### src/rtl/spi_slave_pkg.sv
// Shared types and default sizes for the spi_slave SPI target.
package spi_slave_pkg;

  typedef enum logic {
    IDLE   = 1'b0,
    ACTIVE = 1'b1
  } state_t;

  localparam int DEF_DATA_WIDTH  = 8;
  localparam int DEF_SYNC_STAGES = 2;

endpackage

### src/rtl/spi_slave_sync.sv
// Multi-flop synchronizer for an asynchronous pin with registered rise/fall strobes.
module spi_sync
  import spi_slave_pkg::*;
#(
  parameter int STAGES = DEF_SYNC_STAGES
) (
  input  logic clk,
  input  logic reset,
  input  logic i_d,
  output logic o_q,
  output logic o_rise,
  output logic o_fall
);

  logic [STAGES-1:0] r_sync;
  logic              r_prev;
  logic              r_rise;
  logic              r_fall;

  // Synchronizer chain: left unreset so the pin level is tracked through reset
  always_ff @(posedge clk) begin
    r_sync <= {r_sync[STAGES-2:0], i_d};
    r_prev <= r_sync[STAGES-1];
  end

  always_ff @(posedge clk) begin
    if (reset) begin
      r_rise <= 1'b0;
      r_fall <= 1'b0;
    end else begin
      r_rise <= r_sync[STAGES-1] & ~r_prev;
      r_fall <= ~r_sync[STAGES-1] & r_prev;
    end
  end

  assign o_q    = r_sync[STAGES-1];
  assign o_rise = r_rise;
  assign o_fall = r_fall;

endmodule

### src/rtl/spi_slave.sv
// SPI mode-0 target, oversampled on clk; returns a preloaded word on MISO.
// Optional pending/overrun tracking enabled by defining SPI_SLAVE_OVERRUN_EN.
module spi_slave
  import spi_slave_pkg::*;
#(
  parameter int DATA_WIDTH  = DEF_DATA_WIDTH,
  parameter int SYNC_STAGES = DEF_SYNC_STAGES
) (
  input  logic                  clk,
  input  logic                  reset,
  input  logic                  spi_scl,
  input  logic                  spi_cs,
  input  logic                  mosi,
  output logic                  miso,
  input  logic [DATA_WIDTH-1:0] tx_data,
  input  logic                  tx_load,
  output logic [DATA_WIDTH-1:0] rx_data,
  output logic                  valid,
  output logic                  busy,
  input  logic                  rx_ack,
  output logic                  overrun
);

  localparam int CW = $clog2(DATA_WIDTH + 1);

  logic w_scl_rise, w_scl_fall, w_scl_s_unused;
  logic w_cs_s, w_cs_rise_unused, w_cs_fall_unused;
  logic w_mosi_s;
  logic [SYNC_STAGES-1:0] r_mosi_sync;

  state_t r_state, w_state_nxt;
  logic   w_start, w_stop;

  logic                  r_armed;
  logic                  r_miso;
  logic                  r_valid;
  logic [CW-1:0]         r_cnt;
  logic [DATA_WIDTH-1:0] r_tx_buf, r_tx_sh, r_rx_sh, r_rx_data;
  logic [DATA_WIDTH-1:0] w_rx_next;

  spi_sync #(.STAGES(SYNC_STAGES)) u_sync_scl (
    .clk(clk), .reset(reset), .i_d(spi_scl),
    .o_q(w_scl_s_unused), .o_rise(w_scl_rise), .o_fall(w_scl_fall)
  );

  spi_sync #(.STAGES(SYNC_STAGES)) u_sync_cs (
    .clk(clk), .reset(reset), .i_d(spi_cs),
    .o_q(w_cs_s), .o_rise(w_cs_rise_unused), .o_fall(w_cs_fall_unused)
  );

  always_ff @(posedge clk) begin
    r_mosi_sync <= {r_mosi_sync[SYNC_STAGES-2:0], mosi};
  end
  assign w_mosi_s  = r_mosi_sync[SYNC_STAGES-1];
  assign w_rx_next = {r_rx_sh[DATA_WIDTH-2:0], w_mosi_s};

  always_ff @(posedge clk) begin
    if (reset) r_state <= IDLE;
    else       r_state <= w_state_nxt;
  end

  // Entry needs a CS-high sighting since reset, so a reset mid-frame drops the frame
  always_comb begin
    w_state_nxt = r_state;
    w_start     = 1'b0;
    w_stop      = 1'b0;
    case (r_state)
      IDLE: begin
        if (!w_cs_s && r_armed) begin
          w_state_nxt = ACTIVE;
          w_start     = 1'b1;
        end
      end
      ACTIVE: begin
        if (w_cs_s) begin
          w_state_nxt = IDLE;
          w_stop      = 1'b1;
        end
      end
      default: w_state_nxt = IDLE;
    endcase
  end

  always_ff @(posedge clk) begin
    if (reset) begin
      r_armed   <= 1'b0;
      r_miso    <= 1'b0;
      r_valid   <= 1'b0;
      r_cnt     <= '0;
      r_tx_buf  <= '0;
      r_tx_sh   <= '0;
      r_rx_sh   <= '0;
      r_rx_data <= '0;
    end else begin
      r_valid <= 1'b0;
      r_armed <= r_armed | w_cs_s;
      if (tx_load) r_tx_buf <= tx_data;
      if (w_start) begin
        r_tx_sh <= r_tx_buf;
        r_miso  <= r_tx_buf[DATA_WIDTH-1];
        r_cnt   <= '0;
      end else if (w_stop) begin
        r_miso <= 1'b0;
        r_cnt  <= '0;
      end else if (r_state == ACTIVE) begin
        if (w_scl_rise) begin
          r_rx_sh <= w_rx_next;
          if (r_cnt == CW'(DATA_WIDTH - 1)) begin
            r_rx_data <= w_rx_next;
            r_valid   <= 1'b1;
            r_cnt     <= '0;
            r_tx_sh   <= r_tx_buf;
          end else begin
            r_cnt <= r_cnt + CW'(1);
          end
        end else if (w_scl_fall) begin
          // Counter at 0 here means a word just completed: present the reloaded MSB unshifted
          if (r_cnt == '0) begin
            r_miso <= r_tx_sh[DATA_WIDTH-1];
          end else begin
            r_tx_sh <= r_tx_sh << 1;
            r_miso  <= r_tx_sh[DATA_WIDTH-2];
          end
        end
      end
    end
  end

`ifdef SPI_SLAVE_OVERRUN_EN
  logic r_pending, r_overrun;

  // A same-cycle ack consumes the previous word, so the new one is not an overrun
  always_ff @(posedge clk) begin
    if (reset) begin
      r_pending <= 1'b0;
      r_overrun <= 1'b0;
    end else if (r_valid) begin
      if (r_pending && !rx_ack) r_overrun <= 1'b1;
      r_pending <= 1'b1;
    end else if (rx_ack) begin
      r_pending <= 1'b0;
    end
  end

  assign overrun = r_overrun;
`else
  logic w_rx_ack_unused;
  assign w_rx_ack_unused = rx_ack;
  assign overrun         = 1'b0;
`endif

  assign miso    = r_miso;
  assign rx_data = r_rx_data;
  assign valid   = r_valid;
  assign busy    = (r_state == ACTIVE);

endmodule

### config.mk
export PLATFORM = ihp-sg13g2
export DESIGN_NAME = spi_slave
export DESIGN_NICKNAME = d
export VERILOG_FILES = /design/src/rtl/spi_slave_pkg.sv /design/src/rtl/spi_slave_sync.sv /design/src/rtl/spi_slave.sv
export SDC_FILE = /design/constraint.sdc
export NUM_CORES = 1
export LEC_CHECK = 0
export ABC_AREA = 1
export BUFFER_PORTS_ARGS = -buffer_cell sg13g2_buf_2
export CORE_MARGIN = 17
export CORE_UTILIZATION = 51
export DETAILED_ROUTE_END_ITERATION = 8
export GPL_ROUTABILITY_DRIVEN = 0
export PLACE_DENSITY = 0.79
export SYNTH_ARGS = -nofsm -noshare
export SYNTH_HDL_FRONTEND = slang
export SYNTH_SLANG_ARGS = --single-unit
### constraint.sdc
create_clock -name clk -period 0.85 [get_ports clk]
set_input_delay 0.085 -clock clk [delete_from_list [all_inputs] [get_ports clk]]
set_output_delay 0.085 -clock clk [all_outputs]
set_load 0.01 [all_outputs]
; After elaboration in Yosys (flattened, before gate mapping)
; Cells that the tools add are included.
[word_totals]
reg_bits = 48
in_bits = 15
out_inout_bits = 12
[classes]
add_sub_neg = 1
n_eq_ne = 5
mux = 21
bitwise_logic = 9
reduce_logical = 14
[ops]
columns = operator, n
row1 = 2-to-1 mux 8 bit, 7
row2 = 2-to-1 mux 1 bit, 12
row3 = AND reduction 5 bit, 2
row4 = nonzero test 3 bit, 3
row5 = != test 3 bit (second input constant), 2
row6 = NOT 1 bit, 6
row7 = OR reduction 5 bit, 1
row8 = adder 4 x 1 -> 4 bit (second input constant), 1
row9 = == test 4 x 3 -> 1 bit (second input constant), 1
row10 = logical NOT 4 bit, 1
row11 = 2-to-1 mux 4 bit, 1
row12 = AND reduction 4 bit, 1
row13 = != test 3 x 2 -> 1 bit (second input constant), 1
row14 = AND reduction 3 bit, 1
row15 = OR reduction 3 bit, 1
row16 = AND 1 bit, 2
row17 = != test 2 bit (second input constant), 1
row18 = case mux 1 bit (2 select lines), 1
row19 = AND reduction 2 bit, 1
row20 = nonzero test 2 bit, 1
row21 = logical AND 1 bit, 1
row22 = logical NOT 1 bit, 1
row23 = bitwise OR 1 bit, 1

; Longest topological paths before layout
; Gate-level depths: netlist (run 1).
[depth]
word_depth = 7
mapped_depth = 10
depth_no_buf = 9

; By module
; From an unflattened synthesis (run 1), not the netlist that was laid out.
[hier_totals]
hier_cells = 253
area_unflattened_um2 = 4194.9
[modules_own_cells]
columns = module, instances, cells_per_inst, area_per_inst_um2, seq_area_each_um2
row1 = spi_slave, 1, 233, 3596.1, 2008.5
row2 = spi_sync, 2, 10, 299.4, 244.9

; Worst setup path after synthesis (run 1)
; Ideal clock, no wire load.
[synth_timing]
path_type = flip-flop to flip-flop
from = reg r_state (netlist: busy)
to = reg r_rx_data[4] (netlist: rx_data[4])
setup_time_ns = 0.122
arrival_time_ns = 0.811
t_required_ns = 0.728
slack_ns = -0.084
stages_incl_launch_ff = 7
synth_period_minus_slack_ns = 0.934
cell_sequence = dfrbpq_1 -> nand2_2 -> nor2_2 -> nand2_2 -> buf_4 -> o21ai_1 -> a21oi_1
[synth_via]
elab_chain_cells = 3
word_cells_on_any_way = 5
cone_classes = mux: 2 / bitwise: 2 / reduce/logical: 1
[synth_lines]
columns = item, line
row1 = start: declaration, spi_slave.sv:31  ; state_t r_state, w_state_nxt;
row2 = start signal: assignment, spi_slave.sv:59  ; else r_state <= w_state_nxt;
row3 = 2-to-1 mux 1 bit, spi_slave.sv:67  ; case (r_state)
row4 = NOT 1 bit (no line), --
row5 = AND reduction 5 bit (no line) *, --
row6 = end signal: assignment, spi_slave.sv:109  ; r_rx_data <= w_rx_next;
row7 = end: declaration, spi_slave.sv:38  ; logic [DATA_WIDTH-1:0] r_tx_buf, r_tx_sh, r_rx_sh, r_rx_data;
; Mark *: on every way between the ends. The rest lies on a longest branch, timed or not.
; A chain may end at the register's enable or synchronous reset.

; Final worst setup path (run 1)
[layout_timing]
from = reg r_state (netlist: busy)
to = reg r_valid (netlist: valid)
[layout_via]
elab_chain_cells = 2
word_cells_on_any_way = 4
cone_classes = mux: 2 / bitwise: 1 / reduce/logical: 1
[layout_lines]
columns = item, line
row1 = 2-to-1 mux 1 bit or NOT 1 bit (tied branches), --
row2 = OR reduction 5 bit (no line) *, --
row3 = end signal: assignment, spi_slave.sv:88  ; r_valid <= 1'b0;
row4 = end signal: assignment, spi_slave.sv:95  ; r_valid <= 1'b0;
row5 = end signal: assignment, spi_slave.sv:110  ; r_valid <= 1'b1;
row6 = end: declaration, spi_slave.sv:36  ; logic r_valid;
; Marks and branches as above.

==> results of run 1 <==
-- repair_timing --
item / 4_1_cts / 5_1_grt
endpoints found under the setup margin: 27 / 29
gates resized for setup: 21 / 20
hold endpoints to repair: 3 / 1
setup buffers: 3 / 5
hold buffers: 3 / 1
pin swaps: 8 / 8
-- per-stage QoR --
step           power, mW  instance area (µm²)  setup TNS (ps)  setup WS, ps
3_5_place_dp        3.38                 4710            -991         -95.3
4_1_cts             4.34                 5030            -550         -53.5
6_report            4.33                 5190            -858         -89.7
5_1_grt             4.47                 5190           -3030          -158
3_3_place_gp        3.37                 4710            -396         -55.9
2_1_floorplan       3.29                 4260            -277         -38.2
-- critical path, cell delays in order, from the launching register on --
cell and delay (ps):
dfrbpq_2 210, buf_2 90, nand2_2 60, buf_1 90
nor2b_2 70, nand2_2 80, buf_1 90, nor4_2 110
-- cells by family (layout without fill, tap and decap cells) --
logic type,Yosys count,count (layout)
AOI/OAI and AO/OA,52,52
and+or+nand+nor,96,96
other,2,49
buffers and inverters,45,124
DFF,48,48
-- Yosys cell counts, drive strengths merged --
library cell | n | area (µm²)
nand3 | 9 | 81.6
buf | 7 | 67.1
nor3 | 7 | 63.5
inv | 38 | 216
nor2b | 12 | 109
nand3b | 1 | 12.7
a21oi | 28 | 254
and3 | 1 | 12.7
dfrbpq | 48 | 2350
nor4 | 1 | 10.9
tielo | 1 | 7.26
tiehi | 1 | 7.26
nor2 | 35 | 261
o21ai | 24 | 218
nand2 | 30 | 236
-- how the worst max path moves through the flow --
stage	start	endpoint	cells after the start
finish	busy	valid	7
global route	busy	valid	7
CTS	r_cnt[3]	r_tx_sh[5]	9
detailed placement	u_sync_cs.r_sync[1]	r_tx_sh[1]	6
global placement	r_cnt[3]	r_tx_sh[0]	8
floorplan	busy	rx_data[4]	6
-- cell type report --
class,instances,area (µm²)
Sequential cell,48,2370
Fill cell,342,2030
Multi-Input combinational cell,148,1370
Timing Repair Buffer,71,708
Tie cell,49,356
Inverter,38,221
Clock buffer,15,174
-- flip-flops by register name, summed over array words and instances, names as in the netlist --
name / count
u_sync_scl.r_sync: 2
r_rx_sh: 7
r_tx_buf: 8
u_sync_scl.o_fall: 1
u_sync_scl.r_prev: 1
valid: 1
u_sync_cs.r_sync: 2
rx_data: 8
u_sync_scl.o_rise: 1
r_cnt: 4
r_mosi_sync: 2
miso: 1
r_tx_sh: 8
busy: 1
r_armed: 1
-- where the power goes --
group	internal, mW	switching [mW]
combinational	0.107	0.149
sequential	3.11	0.0182
clock	0.468	0.474
-- per-layer routing --
| layer | routed length, µm | vias up | share of wire, % | GRT usage (%) |
|---|---|---|---|---|
| Metal5 | 0 | - | 0 | 0 |
| Metal4 | 150 | 0 | 2.3 | 0 |
| Metal1 | - | 1005 | - | - |
| Metal3 | 2580 | 37 | 40 | 9.27 |
| Metal2 | 3690 | 763 | 58 | 17.1 |
==> parameters.txt, run 1 <==
Parameter                              Value

Cells and area
  Leading cell type in the layout, fill and taps excluded ... tiehi
  Cell Count, Final, Fillers Out ... between 300 and 400
  Growth of design area from synthesis to finish ... 32.9%
  Count of nets after finishing ... 380
  Ant. Diodes ... 0
  End-of-flow core utilization ... roughly 72%
  Most frequent cells in the layout ... tiehi, dfrbpq_1, buf_1
  Share of cells above drive strength 1 ... between 20% and 30%

Worst setup path
  Cells on worst reg2reg path ... 7
  Crit. End Element ... register
  Arrival @ worst endpoint ... around 1000 ps
  R2R Path Start ... busy
  Worst R2R Setup Slack ... -90 ps
  Worst setup path class ... reg2reg
  Element type at the critical path start ... register
  End of the worst register-to-register path ... valid
  Worst Path Required ... between 900 and 1000 ps
  Crit path max fanout ... 5

Clocking
  CTS tree ... done
  Clk root buf ... buf_4
  Insertion delay to the later sink of the worst-skew pair ... approximately 230 ps
  Number of sinks driven by the clock tree ... between 40 and 50
  Maximum count of clock buffers along a single path ... 2
  Max H-tree Level ... 3
  Clock buffer count from CTS ... 9
  Clk slew on worst S/H paths ... 40 ps

Yosys
  Largest family of logic cells by synthesized area ... simple AND/OR/NAND/NOR gates
  Xor-xnor portion of the synthesized cell area ... 0%
  Share of synthesized cell area in and, or, nand and nor gates ... between 20% and 30%
  Number of library cell types mapped by synthesis ... 21
  Synth Area per Inst ... about 16 µm²
  Warnings, synthesis ... 1
  Post-synthesis sequential area ratio ... about 60%
  Compound-Gate Fraction of Synth Area ... between 10% and 20%
  #FFs+latches synth ... 48
  Multiplexer share of the synthesized area ... 0%
  Gate count of the mapped netlist ... between 200 and 250
  Synthesized cell area ... between 0.003 and 0.004 mm²

Global route
  Overflow after GRT ... 0
  Vias in the first global route ... 1832
  Pin count of the biggest net entering global routing ... 9
  Number of antenna violations at the first check in global routing ... 0
  Total Routing Usage GR ... ~6.4%
  Wire length of the first global-routing pass ... 10.4 mm

Worst hold path
  Min-Delay Startpoint ... tx_data[0]
  Tightest Hold Check Type ... in2reg
  Worst hold stages ... 3
  Endpoint of the worst hold path ... r_tx_buf[0]

Floorplan
  Row count ... 22
  Tapcells ... 0
  Core Region ... about 0.0072 mm²
  Horiz. Die Dim ... around 120 µm
  IO Pins ... 27
  Die height ... 122 µm
  Initial Util ... between 50% and 60%
  Die area ... ~0.015 mm²

Timing
  Final slew viol count ... 0
  Number of endpoints failing setup at the final stage ... 23
  RSZ-0062 raised after global routing ... yes
  Worst hold slack ... 34.2 ps
  Measured slew at the worst slew-check pin ... 171 ps
  Clock skew after layout ... roughly 7.4 ps
  Headroom to the max-slew limit ... 93.2%
  Maximum clock frequency ... roughly 1100 MHz
  Hold violation total from the final report ... 0
  PnR worst setup slack ... -89.7 ps
  Final worst path period need ... between 900 and 1000 ps
  Share of the cycle needed by the critical path after routing ... 111%
  Pins over their fanout limit ... 0

Detailed routing
  Routed Antenna Nets ... 0
  Routed via count ... approximately 1800
  Routed via count divided by cell count ... approximately 4.9
  First-pass DRT Iterations ... 4
  Routed wire per std cell ... 17.4 µm
  Total length of routed wires ... roughly 6.4 mm
  Number of design rule violations left after detail routing ... 0
  First DRT Iteration DRCs ... 77

Status
  Violated checks ... setup timing
  Result of the run ... complete, but fails checks

Power
  PwrDens ... between 800 and 900 mW/mm²
  IR Drop Worst-Case VDD ... 0.00949 V
  Leakage power figure ... between 150 and 200 nW

Placed design
  Number of buffer cells added on primary ports ... 24
  HPWL after detailed placement ... 4.59 mm
  Placed cell count ... around 340

Flow run
  Max-Cap Viols ... 0
Note: power is estimated with default switching activity, not from simulation.
==> run 2, diff against run 1 <==
Clock period 0.85 ns to 0.86 ns, I/O delays scaled along.
==> run 2 against run 1 <==
Compared with the run above:
- the flow still finishes with violations (setup timing)
- register-to-register slack worse by 40 ps
- combinational power is 5% lower
- largest cell class unchanged
- highest routed layer unchanged
- sequential share of layout area is 0.37 points higher
- clock power is 2% lower
- critical path type unchanged
==> parameters.txt, run 2 (synthesized netlist as in run 1, its figures left out) <==
Parameter                              Value

Timing
  Share of the cycle needed by the critical path after routing ... 115% (+4.4 points)
  PnR worst setup slack ... -129 ps (-38.9 ps)
  Clock skew after layout ... 5.37 ps (-2.06 ps)
  Setup total negative slack ... -1240 ps (-380 ps)
  RSZ-0062 raised after global routing ... yes
  Final slew viol count ... 0 (unchanged)
  Hold violation total from the final report ... 0 (unchanged)
  Measured slew at the worst slew-check pin ... 210 ps (+39.4 ps)
  Number of endpoints failing setup at the final stage ... 18 (-22%)
  Pins over their fanout limit ... 0 (unchanged)
  Maximum clock frequency ... 1010 MHz (-4.9%)
  Final worst path period need ... 989 ps (+48.9 ps)
  Headroom to the max-slew limit ... 91.6% (-1.6 points)

Status
  Result of the run ... complete, but fails checks
  Violated checks ... setup timing

Global route
  Metal3 demand-to-capacity share in global routing ... 9.05% (-0.22 points)
  Vias in the first global route ... 1773 (-3.2%)
  Total Routing Usage GR ... 6.20% (-0.16 points)
  Overflow after GRT ... 0 (unchanged)
  Number of antenna violations at the first check in global routing ... 0 (unchanged)
  Layer carrying the most global-route usage ... Metal2
  Metal2 layer usage reported by global route ... 16.7% (-0.45 points)
  Pin count of the biggest net entering global routing ... 9 (unchanged)
  Wire length of the first global-routing pass ... 10.0 mm (-4.1%)
  Metal4 track demand over resource ... 0% (unchanged)

Clocking
  Clk root buf ... buf_4
  Number of sinks driven by the clock tree ... 48 (unchanged)
  Max H-tree Level ... 3 (unchanged)
  Insertion delay to the later sink of the worst-skew pair ... 230 ps (about the same)
  Maximum count of clock buffers along a single path ... 2 (unchanged)
  Clk slew on worst S/H paths ... 40 ps (about the same)
  CTS tree ... done
  Clock buffer count from CTS ... 9 (unchanged)

Placed design
  HPWL after detailed placement ... 4.70 mm (+2.5%)
  Setup slack after placement ... -135 ps (-39.6 ps)
  Number of buffer cells added on primary ports ... 24 (unchanged)

Worst setup path
  Worst Path Required ... 970 ps (+30 ps)
  Worst setup path class ... reg2reg
  Worst R2R Setup Slack ... -130 ps (-40 ps)
  Crit. End Element ... register
  Arrival @ worst endpoint ... 1090 ps (+60 ps)
  Element type at the critical path start ... register
  Crit path max fanout ... 8 (+3)

Floorplan
  Tapcells ... 0 (unchanged)
  Row count ... 22 (unchanged)
  Initial Util ... 54.1% (unchanged)
  Horiz. Die Dim ... 122 µm (unchanged)
  Die height ... 122 µm (unchanged)
  Core Region ... 0.00722 mm² (unchanged)
  IO Pins ... 27 (unchanged)
  Die area ... 0.0148 mm² (unchanged)

Power
  PwrDens ... 828 mW/mm² (-0.73%)
  Leakage power figure ... 156 nW (+0.19%)
  IR Drop Worst-Case VDD ... 0.00710 V (-25%)
  Total power ... 4.26 mW (-1.6%)

Detailed routing
  Number of design rule violations left after detail routing ... 0 (unchanged)
  First DRT Iteration DRCs ... 77 (unchanged)
  First-pass DRT Iterations ... 4 (unchanged)
  Total length of routed wires ... 6.46 mm (+0.58%)
  Routed via count divided by cell count ... 4.82 (-1.4%)
  Routed wire per std cell ... 17.7 µm (+1.7%)
  Routed via count ... 1760 (-2.5%)
  Routed Antenna Nets ... 0 (unchanged)

Cells and area
  Share of cells above drive strength 1 ... 24.1% (-1.1 points)
  Filler cells ... 356 (+4.1%)
  Ant. Diodes ... 0 (unchanged)
  Growth of design area from synthesis to finish ... 31.7%
  Leading cell type in the layout, fill and taps excluded ... tiehi
  Count of nets after finishing ... 376 (-1.1%)
  Most frequent cells in the layout ... tiehi, dfrbpq_1, inv_1

Flow run
  Max-Cap Viols ... 0 (unchanged)

Worst hold path
  Tightest Hold Check Type ... in2reg
-- run 2: cell types whose count changed in the layout (fill, tap and decap cells not counted), sizes merged --
cell | before | now
buf | 82 | 78
-- run 2: power by group --
group          internal [mW]  switching, mW
combinational         0.0947          0.147
clock                  0.463          0.461
sequential              3.07         0.0187
-- run 2: what timing repair did --
| item | in CTS | in global routing |
|---|---|---|
| hold buffers | 3 | 1 |
| setup endpoints to repair | 17 | 28 |
| setup buffers | 0 | 9 |
| gates resized for setup | 16 | 25 |
| hold endpoints to repair | 3 | 1 |
| cloned | 0 | 0 |
| pin swaps | 4 | 11 |
-- run 2: cell type report --
class | instances | area (µm²) | area share, %
sequential | 48 | 2360 | 45.9
multi-input combinational | 148 | 1360 | 26.4
timing repair buffer | 67 | 677 | 13.1
tie | 49 | 356 | 6.91
inverter | 38 | 220 | 4.27
clock buffer | 15 | 174 | 3.38
-- run 2: layer usage --
metal	wire length (µm)	share of wire [%]
Metal2	3830	59
Metal3	2550	40
Metal4	76	1.2
Metal5	0	0
-- run 2: through the flow --
stage	cell area (µm²)	hold slack, ps	util [%]	std cells
2_1_floorplan	4260	118	-	290
3_3_place_gp	4660	177	64.6	338
3_5_place_dp	4660	178	64.6	338
4_1_cts	4930	5.69	68.2	356
5_1_grt	5150	8.81	71.2	365
6_report	5150	29.3	71.2	365
-- run 2: critical path, cell delays in order, from the launching register on --
cell and delay [ps]:
dfrbpq_2 220, nor2b_1 140, nand2_2 90, nand3_1 90
nand2_2 150, nand2_1 70, nand2_1 50, nor2b_1 60
-- run 2: final timing paths --
check | to | startpoint | depth (start not counted)
worst max-delay path | r_tx_sh[1] | u_sync_scl.o_rise | 7
worst min-delay path | r_tx_buf[0] | tx_data[0] | 3
worst max register to register | r_tx_sh[1] | u_sync_scl.o_rise | 7
worst min register to register | u_sync_cs.r_sync[1] | u_sync_cs.r_sync[0] | 0
==> run 3, diff against run 2 <==
Settings changed: CAP_MARGIN from default to 20, CORE_UTILIZATION 51 to 53, CTS_BUF_LIST from default to sg13g2_buf_2, PLACE_DENSITY 0.79 to 0.81.
==> run 3 against run 2 <==
Compared with the run above:
- global-route usage increased by 0.20 points
- critical endpoint is now r_tx_sh[4]
- via count increased by 6.1%
- total power decreased by 2.5%
- cell count increased by 2.5%
- highest routed layer unchanged
- utilization increased by 2.5 points
- clock skew increased by 8.9 ps
- maximum frequency decreased by 2.0%
- first-iteration DRC count increased by 19%
- clock-buffer cell count unchanged
- the flow still finishes with violations (setup timing)
==> parameters.txt, run 3 (synthesized netlist as in run 1, its figures left out) <==
Parameter                              Value

Status
  Result of the run ... complete, but fails checks
  Violated checks ... setup timing

Floorplan
  Die height ... 120 µm (-1.4%)
  IO Pins ... 27 (unchanged)
  Initial Util ... 55.0% (+0.91 points)
  Die area ... 0.0144 mm² (-2.7%)
  Core Region ... 0.00711 mm² (-1.7%)
  Tapcells ... 0 (unchanged)
  Row count ... 22 (unchanged)
  Horiz. Die Dim ... 120 µm (-1.4%)

Timing
  Share of the cycle needed by the critical path after routing ... 117% (+2.3 points)
  Maximum clock frequency ... 991 MHz (-2.0%)
  Measured slew at the worst slew-check pin ... 157 ps (-52.8 ps)
  Setup total negative slack ... -1740 ps (-505 ps)
  Final worst path period need ... 1010 ps (+20.2 ps)
  Number of endpoints failing setup at the final stage ... 24 (+6)
  PnR worst setup slack ... -149 ps (-20.2 ps)
  Hold violation total from the final report ... 0 (unchanged)
  Pins over their fanout limit ... 0 (unchanged)
  RSZ-0062 raised after global routing ... yes
  Final slew viol count ... 0 (unchanged)
  Clock skew after layout ... 14.3 ps (+8.90 ps)
  Worst hold slack ... 28.9 ps (-0.375 ps)
  Headroom to the max-slew limit ... 93.7% (+2.1 points)

Worst setup path
  R2R Path Start ... r_cnt[0]
  Cells on worst reg2reg path ... 7 (unchanged)
  Worst setup path class ... reg2reg
  CP startpoint ... r_cnt[0]
  Crit path max fanout ... 8 (unchanged)
  Worst Path Required ... 1000 ps (+30 ps)
  Element type at the critical path start ... register
  Arrival @ worst endpoint ... 1150 ps (+60 ps)
  End of the worst register-to-register path ... r_tx_sh[4]
  Crit. End Element ... register
  Worst R2R Setup Slack ... -150 ps (-20 ps)
  Capturing instance or port of the critical path ... r_tx_sh[4]

Cells and area
  Growth of design area from synthesis to finish ... 34.1%
  End-of-flow core utilization ... 73.8% (+2.5 points)
  Leading cell type in the layout, fill and taps excluded ... tiehi
  Area of combinational cells with multiple inputs ... 0.00136 mm² (-0.13%)
  Share of cells above drive strength 1 ... 24.3% (+0.22 points)
  Most frequent cells in the layout ... tiehi, buf_2, dfrbpq_1
  Register area ... 0.00236 mm² (-0.15%)
  Ant. Diodes ... 0 (unchanged)
  Cell Count, Final, Fillers Out ... 374 (+2.5%)
  Filler cells ... 329 (-7.6%)
  Count of nets after finishing ... 385 (+2.4%)

Clocking
  Number of sinks driven by the clock tree ... 48 (unchanged)
  Insertion delay to the later sink of the worst-skew pair ... 270 ps (+40 ps)
  Max H-tree Level ... 3 (unchanged)
  Maximum count of clock buffers along a single path ... 2 (unchanged)
  Clock buffer count from CTS ... 9 (unchanged)
  CTS tree ... done
  Clk root buf ... buf_2
  Clk slew on worst S/H paths ... 70 ps (+30 ps)

Global route
  Overflow after GRT ... 0 (unchanged)
  Wire length of the first global-routing pass ... 10.2 mm (+1.5%)
  Pin count of the biggest net entering global routing ... 9 (unchanged)
  Total Routing Usage GR ... 6.41% (+0.20 points)
  Vias in the first global route ... 1823 (+2.8%)
  Number of antenna violations at the first check in global routing ... 0 (unchanged)

Detailed routing
  Routed wire per std cell ... 18.5 µm (+4.6%)
  Metal2 Wirelength ... 4.07 mm (+6.5%)
  Routed via count ... 1868 (+6.1%)
  Routed via count divided by cell count ... 4.99 (+3.6%)
  First DRT Iteration DRCs ... 92 (+19%)
  Number of design rule violations left after detail routing ... 0 (unchanged)
  Total length of routed wires ... 6.92 mm (+7.1%)
  First-pass DRT Iterations ... 4 (unchanged)
  Routed Antenna Nets ... 0 (unchanged)
  Metal4 wire length ... 204 µm (+170%)
  Metal3 wire length ... 2.64 mm (+3.3%)

Flow run
  Max-Cap Viols ... 0 (unchanged)

Placed design
  HPWL after detailed placement ... 4.51 mm (-4.0%)
  Placed cell count ... 337 (-0.30%)
  Setup slack after placement ... -74.2 ps (+60.7 ps)
  Number of buffer cells added on primary ports ... 24 (unchanged)

Power
  IR Drop Worst-Case VDD ... 0.00927 V (+31%)
  PwrDens ... 793 mW/mm² (-4.2%)
  Leakage power figure ... 146 nW (-6.4%)

Worst hold path
  Tightest Hold Check Type ... in2reg
[run 3: changes by cell type in the layout (fill, tap and decap cells not counted), sizes merged]
| cell | delta |
|---|---|
| dlygate4sd3 | +5 |
| buf | +4 |
[run 3: worst min-delay path by stage]
| stage | startpoint | end | slack (ps) | depth (start not counted) |
|---|---|---|---|---|
| global placement | mosi | r_mosi_sync[0] | 180 | 1 |
| global route | tx_data[2] | r_tx_buf[2] | 2 | 3 |
| finish | tx_data[7] | r_tx_buf[7] | 30 | 3 |
| CTS | tx_data[1] | r_tx_buf[1] | 3 | 3 |
| floorplan | mosi | r_mosi_sync[0] | 120 | 0 |
| detailed placement | spi_cs | u_sync_cs.r_sync[0] | 180 | 1 |
[run 3: through the flow]
| stage | power [mW] | cell area [µm²] |
|---|---|---|
| after global routing | 4.29 | 5240 |
| final | 4.15 | 5240 |
| after detailed placement | 3.34 | 4670 |
| after floorplan | 3.25 | 4260 |
| after global placement | 3.33 | 4670 |
| after CTS | 4.13 | 4960 |
[run 3: metal layers]
layer | share of wire [%] | vias to the layer above | GRT usage, %
Metal5 | 0 | - | 0
Metal2 | 59 | 805 | 17.6
Metal4 | 2.9 | 0 | 0
Metal3 | 38 | 50 | 9.09
Metal1 | - | 1013 | -
[run 3: critical path, stage by stage, from the launching register on]
cell and delay [ps]:
dfrbpq_1 230, nor2_1 110, nand2_2 80, nand2_1 50, nand3_1 130, buf_4 130, nand3_1 50, nor2b_1 110
[run 3: repair_timing]
action / in CTS / in global routing
hold endpoints to repair: 4 / 4
hold buffers: 5 / 4
setup buffers: 7 / 6
setup endpoints to repair: 25 / 29
pin swaps: 4 / 7
gates resized for setup: 9 / 30
[run 3: layout make-up]
| type | count | area share (%) |
|---|---|---|
| flip-flops and latches | 48 | 45.0 |
| multi-input cells | 148 | 25.9 |
| inverters | 38 | 4.33 |
| repair buffers | 76 | 15.4 |
| clock buffers | 15 | 2.60 |
| tie cells | 49 | 6.78 |
[run 3: power breakdown]
| part | internal (mW) | switching [mW] |
|---|---|---|
| sequential | 3.05 | 0.0209 |
| combinational | 0.120 | 0.152 |
| clock | 0.339 | 0.468 |
| total | 3.51 | 0.641 |
